<file path="src/rtl/note_player_periodic.sv">
// rtl/note_player_periodic.sv - square-wave note player with per-phase half-period counts and period count
// Optional rest feature: define NOTE_PLAYER_REST_EN to play a captured half_high of 0 as silence.
module note_player_periodic #(
  parameter int CNT_W = 16,
  parameter int DUR_W = 16
) (
  input  logic             clk,
  input  logic             rst,
  input  logic             start,
  input  logic             stop,
  input  logic [CNT_W-1:0] half_high,
  input  logic [CNT_W-1:0] half_low,
  input  logic [DUR_W-1:0] duration,
  output logic [3:0]       state,
  output logic             note,
  output logic             busy,
  output logic             done
);

  typedef enum logic [3:0] {
    IDLE      = 4'b0000,
    LOAD_HIGH = 4'b1000,
    WAIT_HIGH = 4'b0100,
    LOAD_LOW  = 4'b0010,
    WAIT_LOW  = 4'b0001
  } state_t;

  state_t           state_q;
  logic [CNT_W-1:0] hh_q;
  logic [CNT_W-1:0] hl_q;
  logic [CNT_W-1:0] cnt;
  logic [DUR_W-1:0] per_cnt;
  logic             rest_cur;
  logic             rest_new;

  // rest_new looks at the live input because the capture happens on the same edge
`ifdef NOTE_PLAYER_REST_EN
  assign rest_cur = (hh_q == '0);
  assign rest_new = (half_high == '0);
`else
  assign rest_cur = 1'b0;
  assign rest_new = 1'b0;
`endif

  assign state = state_q;

  always_ff @(posedge clk or negedge rst) begin
    if (!rst) begin
      state_q <= IDLE;
      hh_q    <= '0;
      hl_q    <= '0;
      cnt     <= '0;
      per_cnt <= '0;
      note    <= 1'b0;
      busy    <= 1'b0;
      done    <= 1'b0;
    end else begin
      done <= 1'b0;
      if (stop && (state_q != IDLE)) begin
        state_q <= IDLE;
        note    <= 1'b0;
        busy    <= 1'b0;
      end else begin
        case (state_q)
          IDLE: begin
            if (start && !stop) begin
              hh_q    <= half_high;
              hl_q    <= half_low;
              per_cnt <= duration;
              if (duration != '0) begin
                state_q <= LOAD_HIGH;
                note    <= !rest_new;
                busy    <= 1'b1;
              end else begin
                done <= 1'b1;
              end
            end
          end
          LOAD_HIGH: begin
            cnt     <= hh_q;
            state_q <= WAIT_HIGH;
          end
          WAIT_HIGH: begin
            if (cnt == '0) begin
              state_q <= LOAD_LOW;
              note    <= 1'b0;
            end else begin
              cnt <= cnt - CNT_W'(1);
            end
          end
          LOAD_LOW: begin
            cnt     <= hl_q;
            state_q <= WAIT_LOW;
          end
          WAIT_LOW: begin
            if (cnt != '0) begin
              cnt <= cnt - CNT_W'(1);
            end else begin
              per_cnt <= per_cnt - DUR_W'(1);
              // per_cnt is the count before this decrement, so 1 means the last period just ended
              if (per_cnt != DUR_W'(1)) begin
                state_q <= LOAD_HIGH;
                note    <= !rest_cur;
              end else begin
                state_q <= IDLE;
                busy    <= 1'b0;
                done    <= 1'b1;
              end
            end
          end
          default: begin
            state_q <= IDLE;
            note    <= 1'b0;
            busy    <= 1'b0;
          end
        endcase
      end
    end
  end

endmodule

</file>
<file path="config.mk">
export PLATFORM = ihp-sg13g2
export DESIGN_NAME = note_player_periodic
export DESIGN_NICKNAME = d
export VERILOG_FILES = /design/src/rtl/note_player_periodic.sv
export SDC_FILE = /design/constraint.sdc
export NUM_CORES = 1
export LEC_CHECK = 0
export BUFFER_PORTS_ARGS = -buffer_cell sg13g2_buf_2
export CORE_MARGIN = 22
export CORE_UTILIZATION = 45
export CTS_CLUSTER_SIZE = 6
export DETAILED_ROUTE_END_ITERATION = 10
export GPL_TIMING_DRIVEN = 0
export PLACE_DENSITY_LB_ADDON = 0.3
export SLEW_MARGIN = 15
export SYNTH_ARGS = -nofsm -noshare
export SYNTH_HDL_FRONTEND = slang
export SYNTH_SLANG_ARGS = --single-unit
export TNS_END_PERCENT = 100
</file>
<file path="constraint.sdc">
create_clock -name clk -period 2.8 [get_ports clk]
set_clock_uncertainty 0.2 [all_clocks]
set_input_delay 0.14 -clock clk [delete_from_list [all_inputs] [get_ports clk]]
set_output_delay 0.14 -clock clk [all_outputs]
set_load 0.03 [all_outputs]
</file>
# Yosys cells after proc, flatten, opt, wreduce, memory -nomap -nowiden
# Cells that the tools add are included.
classes:
  n_eq_ne: 17
  bitwise_logic: 1
  n_addsub: 2
  n_shift: 0
  multipliers: 0
  n_reduce_logical: 18
  order_cmp: 0
  div_mod_pow: 0
  n_mux: 30
op_table:
  columns: ["operator", "n"]
  rows:
  - ["two-way mux 16 bit", 4]
  - ["case mux 16 bit (4 select lines)", 1]
  - ["case mux 16 bit (2 select lines)", 1]
  - ["nonzero test 16 bit", 2]
  - ["subtractor 16 x 1 -> 16 bit (second input constant)", 2]
  - ["two-way mux 4 bit", 6]
  - ["case mux 4 bit (5 select lines)", 1]
  - ["inequality test 3 bit (second input constant)", 6]
  - ["logical NOT 16 bit", 1]
  - ["inequality test 16 x 1 -> 1 bit (second input constant)", 1]
  - ["two-way mux 1 bit", 14]
  - ["AND reduction 4 bit", 3]
  - ["inequality test 2 bit (second input constant)", 4]
  - ["nonzero test 4 bit", 2]
  - ["AND reduction 6 bit", 1]
  - ["AND reduction 5 bit", 1]
  - ["== test 4 x 1 -> 1 bit (second input constant)", 1]
  - ["== test 4 x 2 -> 1 bit (second input constant)", 1]
  - ["== test 4 x 3 -> 1 bit (second input constant)", 1]
  - ["== test 4 bit (second input constant)", 1]
  - ["logical NOT 4 bit", 1]
  - ["inequality test 2 x 1 -> 1 bit (second input constant)", 2]
  - ["case mux 1 bit (4 select lines)", 1]
  - ["case mux 1 bit (3 select lines)", 1]
  - ["other kinds (8)", 9]
word_totals:
  ff_bits: 71
  latchBits: 0
  output_inout_bits: 7
  memories: 0
  mem_bits_ro: 0
  ramBits: 0

# Longest topological paths before layout
# Gate-level depths: netlist (run 1).
logic_depth:
  word_depth: 5
  ltp_mapped: 8
  mapped_depth_nobuf: 6

# Least setup slack after synthesis (run 1)
# OpenSTA, ideal clock, no wires.
synth_path:
  path_kind: "register to register"
  start: "register state_q[0], in the netlist state[0]"
  end: "register hh_q[0]"
  t_arrival_ns: 1.146
  required_time_ns: 2.478
  setup_slack_ns: 1.332
  setup_time_ns: 0.122
  n_path_buf: 3
  stages_incl_launch_ff: 7
  period_less_slack_ns: 1.468
  cell_sequence: "dfrbpq_1 > buf_1 > inv_1 > nand4_1 > buf_1 > buf_1 > mux2_1"
synth_between:
  elab_chain_len: 4
  elab_cells_between_ends: 5
synth_rtl:
  columns: ["item", "line_no", "source"]
  rows:
  - ["start: declaration", "28", "state_t state_q;"]
  - ["start signal: assignment", "49", "state_q <= IDLE;"]
  - ["start signal: assignment", "60", "state_q <= IDLE;"]
  - ["start signal: assignment", "71", "state_q <= LOAD_HIGH;"]
  - ["nonzero test 4 bit", "59", "if (stop && (state_q != IDLE)) begin"]
  - ["logical AND 1 bit", "59", null]
  - ["NOT 1 bit (no source line)", null, null]
  - ["AND reduction 3 bit (no source line) (*)", null, null]
  - ["end signal: assignment", "67", "hh_q <= half_high;"]
  - ["end: declaration", "29", "logic [CNT_W-1:0] hh_q;"]
# Mark *: on every way between the ends. The rest lies on a longest branch, timed or not.
# A chain may end at the register's enable or synchronous reset.

# Worst setup path after layout (run 1)
layout_path:
  start: "register state_q[2], in the netlist state[2]"
  end: "register per_cnt[14]"
layout_between:
  elab_chain_len: 4
  elab_cells_between_ends: 10
layout_rtl:
  columns: ["item", "line_no", "source"]
  rows:
  - ["branches (longest 4 deep; another with == test 4 x 1 -> 1 bit)", null, null]
  - ["end signal: assignment", "69", "per_cnt <= duration;"]
  - ["end signal: assignment", "99", "per_cnt <= per_cnt - DUR_W'(1);"]
  - ["end: declaration", "32", "logic [DUR_W-1:0] per_cnt;"]
# Parallel ways; which one is timed is not known.

==> impl_metrics.tcl, run 1 <==
set metrics [dict create \
    stdcell_area_sq_um 8830 \
    maxClockFrequency_ghz 0.494 \
    ys_ff_latch 71 \
    cp_top_family "buffers and inverters" \
    cts_inserted_buffers 17 \
    slowest_stage "nor3_1" \
    powerDensity_nw_per_um2 366 \
    grt_usage 0.0750 \
    gp_congestion 0.514 \
    syn_to_final_growth_pct 29.9 \
    yosysTopAreaCell "dfrbpq_1" \
    taps 0 \
    worst_setup_path_start_kind "register" \
    fill_cells 746 \
    rsz0062_at_grt "false" \
    vdd_drop_max_uv 4270 \
    post-route-period-util 0.723 \
    total_power_w 0.00323 \
    post_dp_cell_area_sq_um 7570 \
    grt_pass1_vias 3703 \
    synth_fp_nets 447 \
    yosysWarnings 1 \
    htree_levels 4 \
    start_util 0.459 \
    root_buffer "buf_4" \
    worst-slew-pin-transition_ns 0.383 \
    clk_latency_ns 0.33 \
    slew_headroom 0.847 \
    cts_tree "done" \
    postSynthCellCount 395 \
    regToRegStartpoint "state[2]" \
    drc 0 \
    worstSetupEndpointType "register" \
    grt_max_degree 17 \
    violations "max-fanout violations" \
    arrival_ns 2.03 \
    fin_nets 608 \
    wl_microns 14900 \
    clk_pin_slew_ns 0.03 \
    ys_seq_area_frac 0.512 \
    io_buffers 58 \
    cts_buffer_depth 2 \
    crit_buf_inv 6 \
    num_rows 32 \
    leakage_nw 443 \
    vias 3566 \
    drv_fanout 1 \
    hold_viol_final 0 \
    slew_violations 0 \
    cap_violations 0 \
    overflow 0 \
    ios 59 \
    routedWlPerCell_microns 26.6 \
    yosys.cell_count.top_type "dfrbpq_1" \
    status "complete, but fails checks" \
    cts_num_sinks 71 \
    drtAntennaViolNets 0 \
    fin_tns_setup_ns 0 \
    cp_max_fo 8 \
    drtIter0Drc 227 \
    viasPerCell 6.33 \
    fin_crit_ns 2.03 \
    final_util 0.596 \
    detail_route.first_pass.iterations 4 \
    synth.top_cells.by_count "dfrbpq_1 (71), o21ai_1 (62), mux2_1 (33)" \
    crit_type "register to register" \
    dpl.hpwl_microns 11200 \
    grt_pass1_wl_microns 24100 \
    required_ns 2.81 \
    post-cts-setup-buffers 0 \
    rrSetupSlack_ns 0.77 \
    antenna_cells 0 \
    setup_viol 0 \
    synthFlopType "dfrbpq_1" \
    syn_area_per_cell_sq_um 17.2 \
    antenna_found_initial 0 \
    drive_above_1_share 0.160 \
    die_area_sq_um 27900 \
    synth_top_cell_area_share 0.512 \
    fp.dieH_microns 167 \
    slowest_delay_ns 0.27 \
    core_area_sq_um 14800 \
    cp-startpoint "state[2]" \
    die_w_microns 167 \
    synth_area_leaders "dfrbpq_1 (51%), mux2_1 (8.8%), o21ai_1 (8.3%)" \
    syn_area_sq_um 6800 \
    hold_class "primary input to async pin" \
    ys_types 30 \
    cp_cell_sequence "buf_2 -> buf_1 -> nor3_1 -> and2_1 -> buf_2 -> buf_1 -> buf_2 -> buf_1 -> nand3_1 -> o21ai_1 -> a22oi_1" \
]
## worst register-to-register path, delay by kind of cell (launching register included)
| family | cells | stage delay (ns) |
|---|---|---|
| buffers and inverters | 6 | 0.79 |
| and+or+nand+nor | 3 | 0.57 |
| DFF | 1 | 0.17 |
| AOI/OAI and AO/OA | 2 | 0.17 |
## routing by layer
layer | routed length, microns | vias up | share of wire | track usage
Metal1 | - | 1824 | - | -
Metal4 | 426 | 0 | 0.028 | 0
Metal5 | 0 | - | 0 | 0
Metal2 | 7900 | 1658 | 0.53 | 0.190
Metal3 | 6620 | 84 | 0.44 | 0.118
## kinds of logic (layout without fill, tap and decap cells)
logic type / Yosys count / after routing / share of synthesized area
flops: 71 / 71 / 0.512
compound gates: 118 / 118 / 0.177
mux: 33 / 33 / 0.0881
xor+xnor: 2 / 2 / 0.00427
buf+inv: 43 / 211 / 0.0483
simple gates: 128 / 128 / 0.171
## placed cells by master, fill, tap and decap left out
| cell | Yosys | final |
|---|---|---|
| mux2_1 | 33 | 33 |
| nand2_1 | 20 | 20 |
| xor2_1 | 2 | 2 |
| buf_2 | 7 | 65 |
| and2_1 | 9 | 9 |
| a21oi_2 | 2 | 2 |
| nor4_1 | 12 | 12 |
| nor4_2 | 1 | 1 |
| a22oi_1 | 15 | 15 |
| inv_1 | 20 | 29 |
| dlygate4sd3_1 | 0 | 50 |
| buf_8 | 2 | 18 |
| or4_1 | 3 | 3 |
| a21oi_1 | 19 | 19 |
| a221oi_1 | 12 | 12 |
| nand2b_1 | 2 | 2 |
| nor2_1 | 29 | 29 |
| nand3b_1 | 3 | 3 |
| nand3_1 | 12 | 12 |
| or3_1 | 1 | 1 |
| nor3_2 | 1 | 1 |
| nor2b_1 | 10 | 10 |
| or2_1 | 3 | 3 |
| a21o_1 | 8 | 8 |
| dfrbpq_1 | 71 | 71 |
| buf_4 | 1 | 2 |
| o21ai_1 | 62 | 62 |
| nand4_1 | 7 | 7 |
| buf_1 | 13 | 47 |
| nor3_1 | 14 | 14 |
| nor2_2 | 1 | 1 |
## metrics by stage
| stage | setup WS (ns) | hold WS (ns) | std cells |
|---|---|---|---|
| after floorplan | 1.33 | -0.00415 | 395 |
| after global placement | 1.13 | 0.0802 | 453 |
| after detailed placement | 0.818 | 0.0845 | 487 |
| after CTS | 0.810 | 0.0919 | 563 |
| after global routing | 0.606 | 0.115 | 563 |
| final | 0.775 | 0.0954 | 563 |
## final cells by class
class / instances / area [sq um] / area share
sequential: 71 / 3480 / 0.394
multi-input combinational: 281 / 2990 / 0.339
timing repair buffer: 142 / 1590 / 0.180
clock buffer: 17 / 392 / 0.0444
buffer: 23 / 220 / 0.0249
inverter: 20 / 109 / 0.0123
clock inverter: 9 / 49.0 / 0.00555
## state kept, by name, indices dropped and copies added (netlist names)
name,count
done,1
state,4
hl_q,16
note,1
hh_q,16
per_cnt,16
cnt,16
busy,1
## power breakdown
group	switching, W	internal [W]	total, W
logic	0.000262	0.000292	0.000554
registers	0.000166	0.00179	0.00195
clock network	0.000280	0.000440	0.000720
total	0.000708	0.00252	0.00323
## worst paths after layout
kind,cells past startpoint,endpoint
worst min-delay path,3,hh_q[0]
max in group asynchronous,4,done
worst max register to register,11,per_cnt[14]
worst min register to register,2,cnt[7]
min in group clk,2,cnt[7]
worst max-delay path,11,per_cnt[14]
## what timing repair did
item                                   CTS  global route
hold buffers                            50             0
endpoints found under the hold margin   54             0
resized for setup                        0             0
Note: power is estimated with default switching activity, not from simulation.
==> inputs of run 2 (changes only) <==
- clock period: 2.8 -> 2.1 ns (I/O delays scaled with it)
==> run 2 against run 1 <==
Compared with the run above: the run still ends with max-fanout violations unresolved; first-iteration DRC count down 16%; total power up 34%; maximum frequency grew 4.7%; clock-buffer cell count stayed put; largest power group unchanged; clock power grew 33%; global-route usage barely moved; via count up 0.73%; combinational power is 34% higher; non-clock buffer count rose by 2; sequential power increased by 34%.
==> impl_metrics.tcl, run 2 (synthesis results as in run 1) <==
set metrics [dict create \
    slew_headroom 0.843 \
    cap_violations 0 \
    drive_above_1_share 0.163 \
    pwr-share-seq 0.605 \
    violations "max-fanout violations" \
    overflow 0 \
    grt_pass1_wl_microns 24200 \
    rrSetupSlack_ns 0.17 \
    hold_viol_final 0 \
    antenna_found_initial 0 \
    drtAntennaViolNets 0 \
    drtIter0Drc 191 \
    antenna_cells 0 \
    r2r-end "per_cnt[10]" \
    vdd_drop_max_uv 5700 \
    taps 0 \
    regToRegStartpoint "cnt[0]" \
    viasPerCell 6.36 \
    grt_max_degree 17 \
    start_util 0.459 \
    routedWlPerCell_microns 26.7 \
    grt_pass1_vias 3720 \
    fp.dieH_microns 167 \
    io_buffers 58 \
    final_common_cell "dfrbpq_1" \
    maxClockFrequency_ghz 0.517 \
    die_w_microns 167 \
    clkPwrFrac 0.223 \
    hold_class "primary input to async pin" \
    use_metal3 0.118 \
    drv_fanout 1 \
    ios 59 \
    setup_viol 0 \
    core_area_sq_um 14800 \
    cts_tree "done" \
    p_int_w 0.00336 \
    worst_setup_path_start_kind "register" \
    crit_type "register to register" \
    required_ns 2.12 \
    dpl.hpwl_microns 11200 \
    fin_nets 610 \
    grt_usage 0.0753 \
    fin_crit_ns 1.93 \
    comb_power_share 0.173 \
    fill_cells 743 \
    gp_congestion 0.514 \
    cp_max_fo 8 \
    post-route-period-util 0.921 \
    syn_to_final_growth_pct 30.5 \
    p_sw_frac 0.220 \
    root_buffer "buf_4" \
    htree_levels 4 \
    powerDensity_nw_per_um2 486 \
    multiInputGateArea_sq_um 3000 \
    cts_buffer_depth 2 \
    total_power_w 0.00431 \
    worst-slew-pin-transition_ns 0.394 \
    slew_violations 0 \
    clk_pin_slew_ns 0.03 \
    leakage_nw 441 \
    stdcell_area_sq_um 8870 \
    post-cts-setup-buffers 0 \
    worstSetupEndpointType "register" \
    status "complete, but fails checks" \
    cts_num_sinks 71 \
    wl_microns 15100 \
    seqCellArea_sq_um 3480 \
    top_usage_layer "Metal2" \
    arrival_ns 1.95 \
    netSwitchingPower_w 0.000948 \
    num_rows 32 \
    grt_use_metal2 0.191 \
    rsz0062_at_grt "false" \
    post_dp_cell_area_sq_um 7570 \
    cts_inserted_buffers 17 \
    drc 0 \
    clk_latency_ns 0.33 \
    fin_tns_setup_ns 0 \
    r2r_cells 8 \
    layout_common_cells "dfrbpq_1 (71), buf_2 (65), o21ai_1 (62)" \
    detail_route.first_pass.iterations 4 \
    vias 3592 \
    grt_use_metal4 0 \
    die_area_sq_um 27900 \
]
run 2: cell types whose count changed in the layout (fill, tap and decap cells not counted), sizes merged:
| cell | change |
|---|---|
| dlygate4sd3 | +2 |
run 2: metal layers:
layer   part of all wire  wire length (microns)  vias up
Metal5           0.00099                     15        -
Metal4             0.028                    424        2
Metal3              0.44                   6630       90
Metal2              0.53                   8030     1670
Metal1                 -                      -     1830
run 2: worst max-delay path: stages (launching register included):
cell           delay (ns)
dfrbpq_1             0.23
or4_1                0.23
buf_4                0.10
nor2_2               0.15
nand3_1              0.14
a21oi_2              0.17
nor2b_1              0.15
dlygate4sd3_1        0.38
a21o_1               0.07
run 2: how the worst max path moves through the flow:
stage	start	to	slack, ns	cells after the start
floorplan	state[0]	hh_q[0]	0.63	6
global placement	state[0]	hh_q[12]	0.43	6
detailed placement	state[2]	per_cnt[14]	0.12	11
CTS	state[2]	per_cnt[10]	0.09	10
global route	state[2]	cnt[11]	0.04	10
finish	cnt[0]	per_cnt[10]	0.17	8
run 2: final cells by class:
class / instances / area share
Sequential cell: 71 / 0.392
Multi-Input combinational cell: 281 / 0.338
Timing Repair Buffer: 144 / 0.183
Clock buffer: 17 / 0.0442
Buffer: 23 / 0.0247
Inverter: 20 / 0.0123
Clock inverter: 9 / 0.00552
run 2: what timing repair did:
item,4_1_cts,5_1_grt
endpoints found under the hold margin,56,0
gates resized for setup,0,2
setup endpoints to repair,0,7
hold buffers,52,0
run 2: through the flow:
| step | hold WS [ns] | util | setup slack [ns] | cells |
|---|---|---|---|---|
| 3_5_place_dp | 0.0845 | 0.511 | 0.118 | 487 |
| 2_1_floorplan | -0.0391 | - | 0.632 | 395 |
| 6_report | 0.0701 | 0.599 | 0.165 | 565 |
| 5_1_grt | 0.0842 | 0.599 | 0.0403 | 565 |
| 3_3_place_gp | 0.0802 | 0.495 | 0.427 | 453 |
| 4_1_cts | 0.0569 | 0.598 | 0.0916 | 565 |
run 2: power groups by stage:
stage | registers, W | clock network [W] | logic (W)
floorplan | 0.00256 | 0 | 0.000478
global placement | 0.00261 | 0 | 0.000626
detailed placement | 0.00262 | 0 | 0.000670
CTS | 0.00260 | 0.000982 | 0.000735
global route | 0.00264 | 0.00104 | 0.000819
finish | 0.00261 | 0.000960 | 0.000744
==> inputs of run 3 (changes only) <==
- GPL_TIMING_DRIVEN: 0 -> not set
==> run 3 against run 2 <==
Compared with the run above: the run still ends with max-fanout violations unresolved; critical path depth is the same; wire length shrank 9.7%; sequential power is essentially flat; largest power group unchanged; via count shrank 3.5%; final area shrank 0.94%; clock power is essentially flat; sequential share of layout area grew 0.37 points; sequential cell count is the same; total power shrank 0.80%; combinational power shrank 4.0%; core utilization shrank 0.56 points; critical path type unchanged; register-to-register slack lost 0.07 ns.
==> impl_metrics.tcl, run 3 (synthesis results as in run 1) <==
set metrics [dict create \
    antenna_cells 0 \
    cp-startpoint "cnt[1]" \
    status "complete, but fails checks" \
    cts_num_sinks 71 \
    grt_usage 0.0690 \
    maxClockFrequency_ghz 0.499 \
    final_util 0.594 \
    total_power_w 0.00428 \
    drtAntennaViolNets 0 \
    io_buffers 58 \
    detail_route.first_pass.iterations 4 \
    die_area_sq_um 27900 \
    fin_nets 605 \
    dpl.hpwl_microns 10100 \
    root_buffer "buf_4" \
    hold_viol_final 0 \
    regToRegStartpoint "cnt[1]" \
    cts_buffer_depth 2 \
    required_ns 2.12 \
    slew_headroom 0.857 \
    powerDensity_nw_per_um2 487 \
    min_from "cnt[11]" \
    worst-slew-pin-transition_ns 0.359 \
    start_util 0.459 \
    drc 0 \
    vias 3468 \
    fin_ws_ns 0.0962 \
    cts_inserted_buffers 17 \
    syn_to_final_growth_pct 29.3 \
    worst_setup_path_start_kind "register" \
    die_w_microns 167 \
    routedWlPerCell_microns 24.4 \
    setup_viol 0 \
    dpl.cell_count 477 \
    arrival_ns 2.02 \
    gp_congestion 0.515 \
    whs_ns 0.101 \
    taps 0 \
    drive_above_1_share 0.150 \
    drv_fanout 1 \
    drtIter0Drc 183 \
    clk_pin_slew_ns 0.04 \
    final_common_cell "dfrbpq_1" \
    num_rows 32 \
    finalNonFillerCells 560 \
    fp.dieH_microns 167 \
    layout_common_cells "dfrbpq_1 (71), o21ai_1 (62), buf_2 (62)" \
    clk_latency_ns 0.33 \
    ios 59 \
    core_area_sq_um 14800 \
    hold_class "register to register" \
    leakage_nw 442 \
    overflow 0 \
    cts_tree "done" \
    fin_crit_ns 2.00 \
    worstSetupEndpointType "register" \
    grt_pass1_wl_microns 22300 \
    dp_slack_ns 0.346 \
    slew_violations 0 \
    antenna_found_initial 0 \
    wl_microns 13600 \
    grt_max_degree 17 \
    viasPerCell 6.19 \
    grt_pass1_vias 3611 \
    cap_violations 0 \
    cp_max_fo 8 \
    vdd_drop_max_uv 5520 \
    violations "max-fanout violations" \
    post-route-period-util 0.954 \
    crit_type "register to register" \
    htree_levels 4 \
]
==> run 3: cell types whose count changed in the layout (fill, tap and decap cells not counted), sizes merged <==
cell         delta
buf             -6
dlygate4sd3     +1
==> run 3: path summary, 6_finish.rpt <==
path | depth (start not counted) | slack, ns | endpoint
max | 8 | 0.1 | per_cnt[4]
min | 2 | 0.10 | cnt[11]
max reg2reg | 8 | 0.1 | per_cnt[4]
min reg2reg | 2 | 0.10 | cnt[11]
max in group asynchronous | 5 | 0.94 | per_cnt[3]
min in group asynchronous | 2 | 0.20 | hh_q[8]
==> run 3: worst max-delay path: stages (launching register included) <==
cell           delay, ns
dfrbpq_1            0.21
or4_1               0.32
nor2_2              0.16
nand3_1             0.13
a21oi_2             0.16
buf_2               0.17
o21ai_1             0.06
a22oi_1             0.09
dlygate4sd3_1       0.38
==> run 3: routing by layer <==
layer,up-vias,GRT usage,wire (microns)
Metal1,1814,-,-
Metal2,1568,0.176,7120
Metal3,86,0.107,6020
Metal4,0,0.00178,498
Metal5,-,0,0
==> run 3: final cells by class <==
type | count | area, sq um
repair buffers | 162 | 1770
inverters | 20 | 109
fillers | 766 | 6020
flip-flops and latches | 71 | 3480
multi-input cells | 281 | 2990
clock buffers | 17 | 392
clock inverters | 9 | 49.0
==> run 3: power by group <==
part           internal [W]  total [W]  switching (W)
Clock              0.000586   0.000961       0.000374
Sequential          0.00238    0.00260       0.000217
Combinational      0.000382   0.000714       0.000332
Total               0.00335    0.00428       0.000924
==> run 3: what timing repair did <==
action                                 4_1_cts  5_1_grt
resized for setup                            0        1
hold buffers                                53        0
setup buffers                                0        4
setup endpoints to repair                    0        1
endpoints found under the hold margin       59        0
==> run 3: stage by stage <==
stage	instance area, sq um	TNS [ns]
detailed placement	7450	0
finish	8790	0
floorplan	6800	0
CTS	8760	0
global route	8790	-0.00285
global placement	7450	0
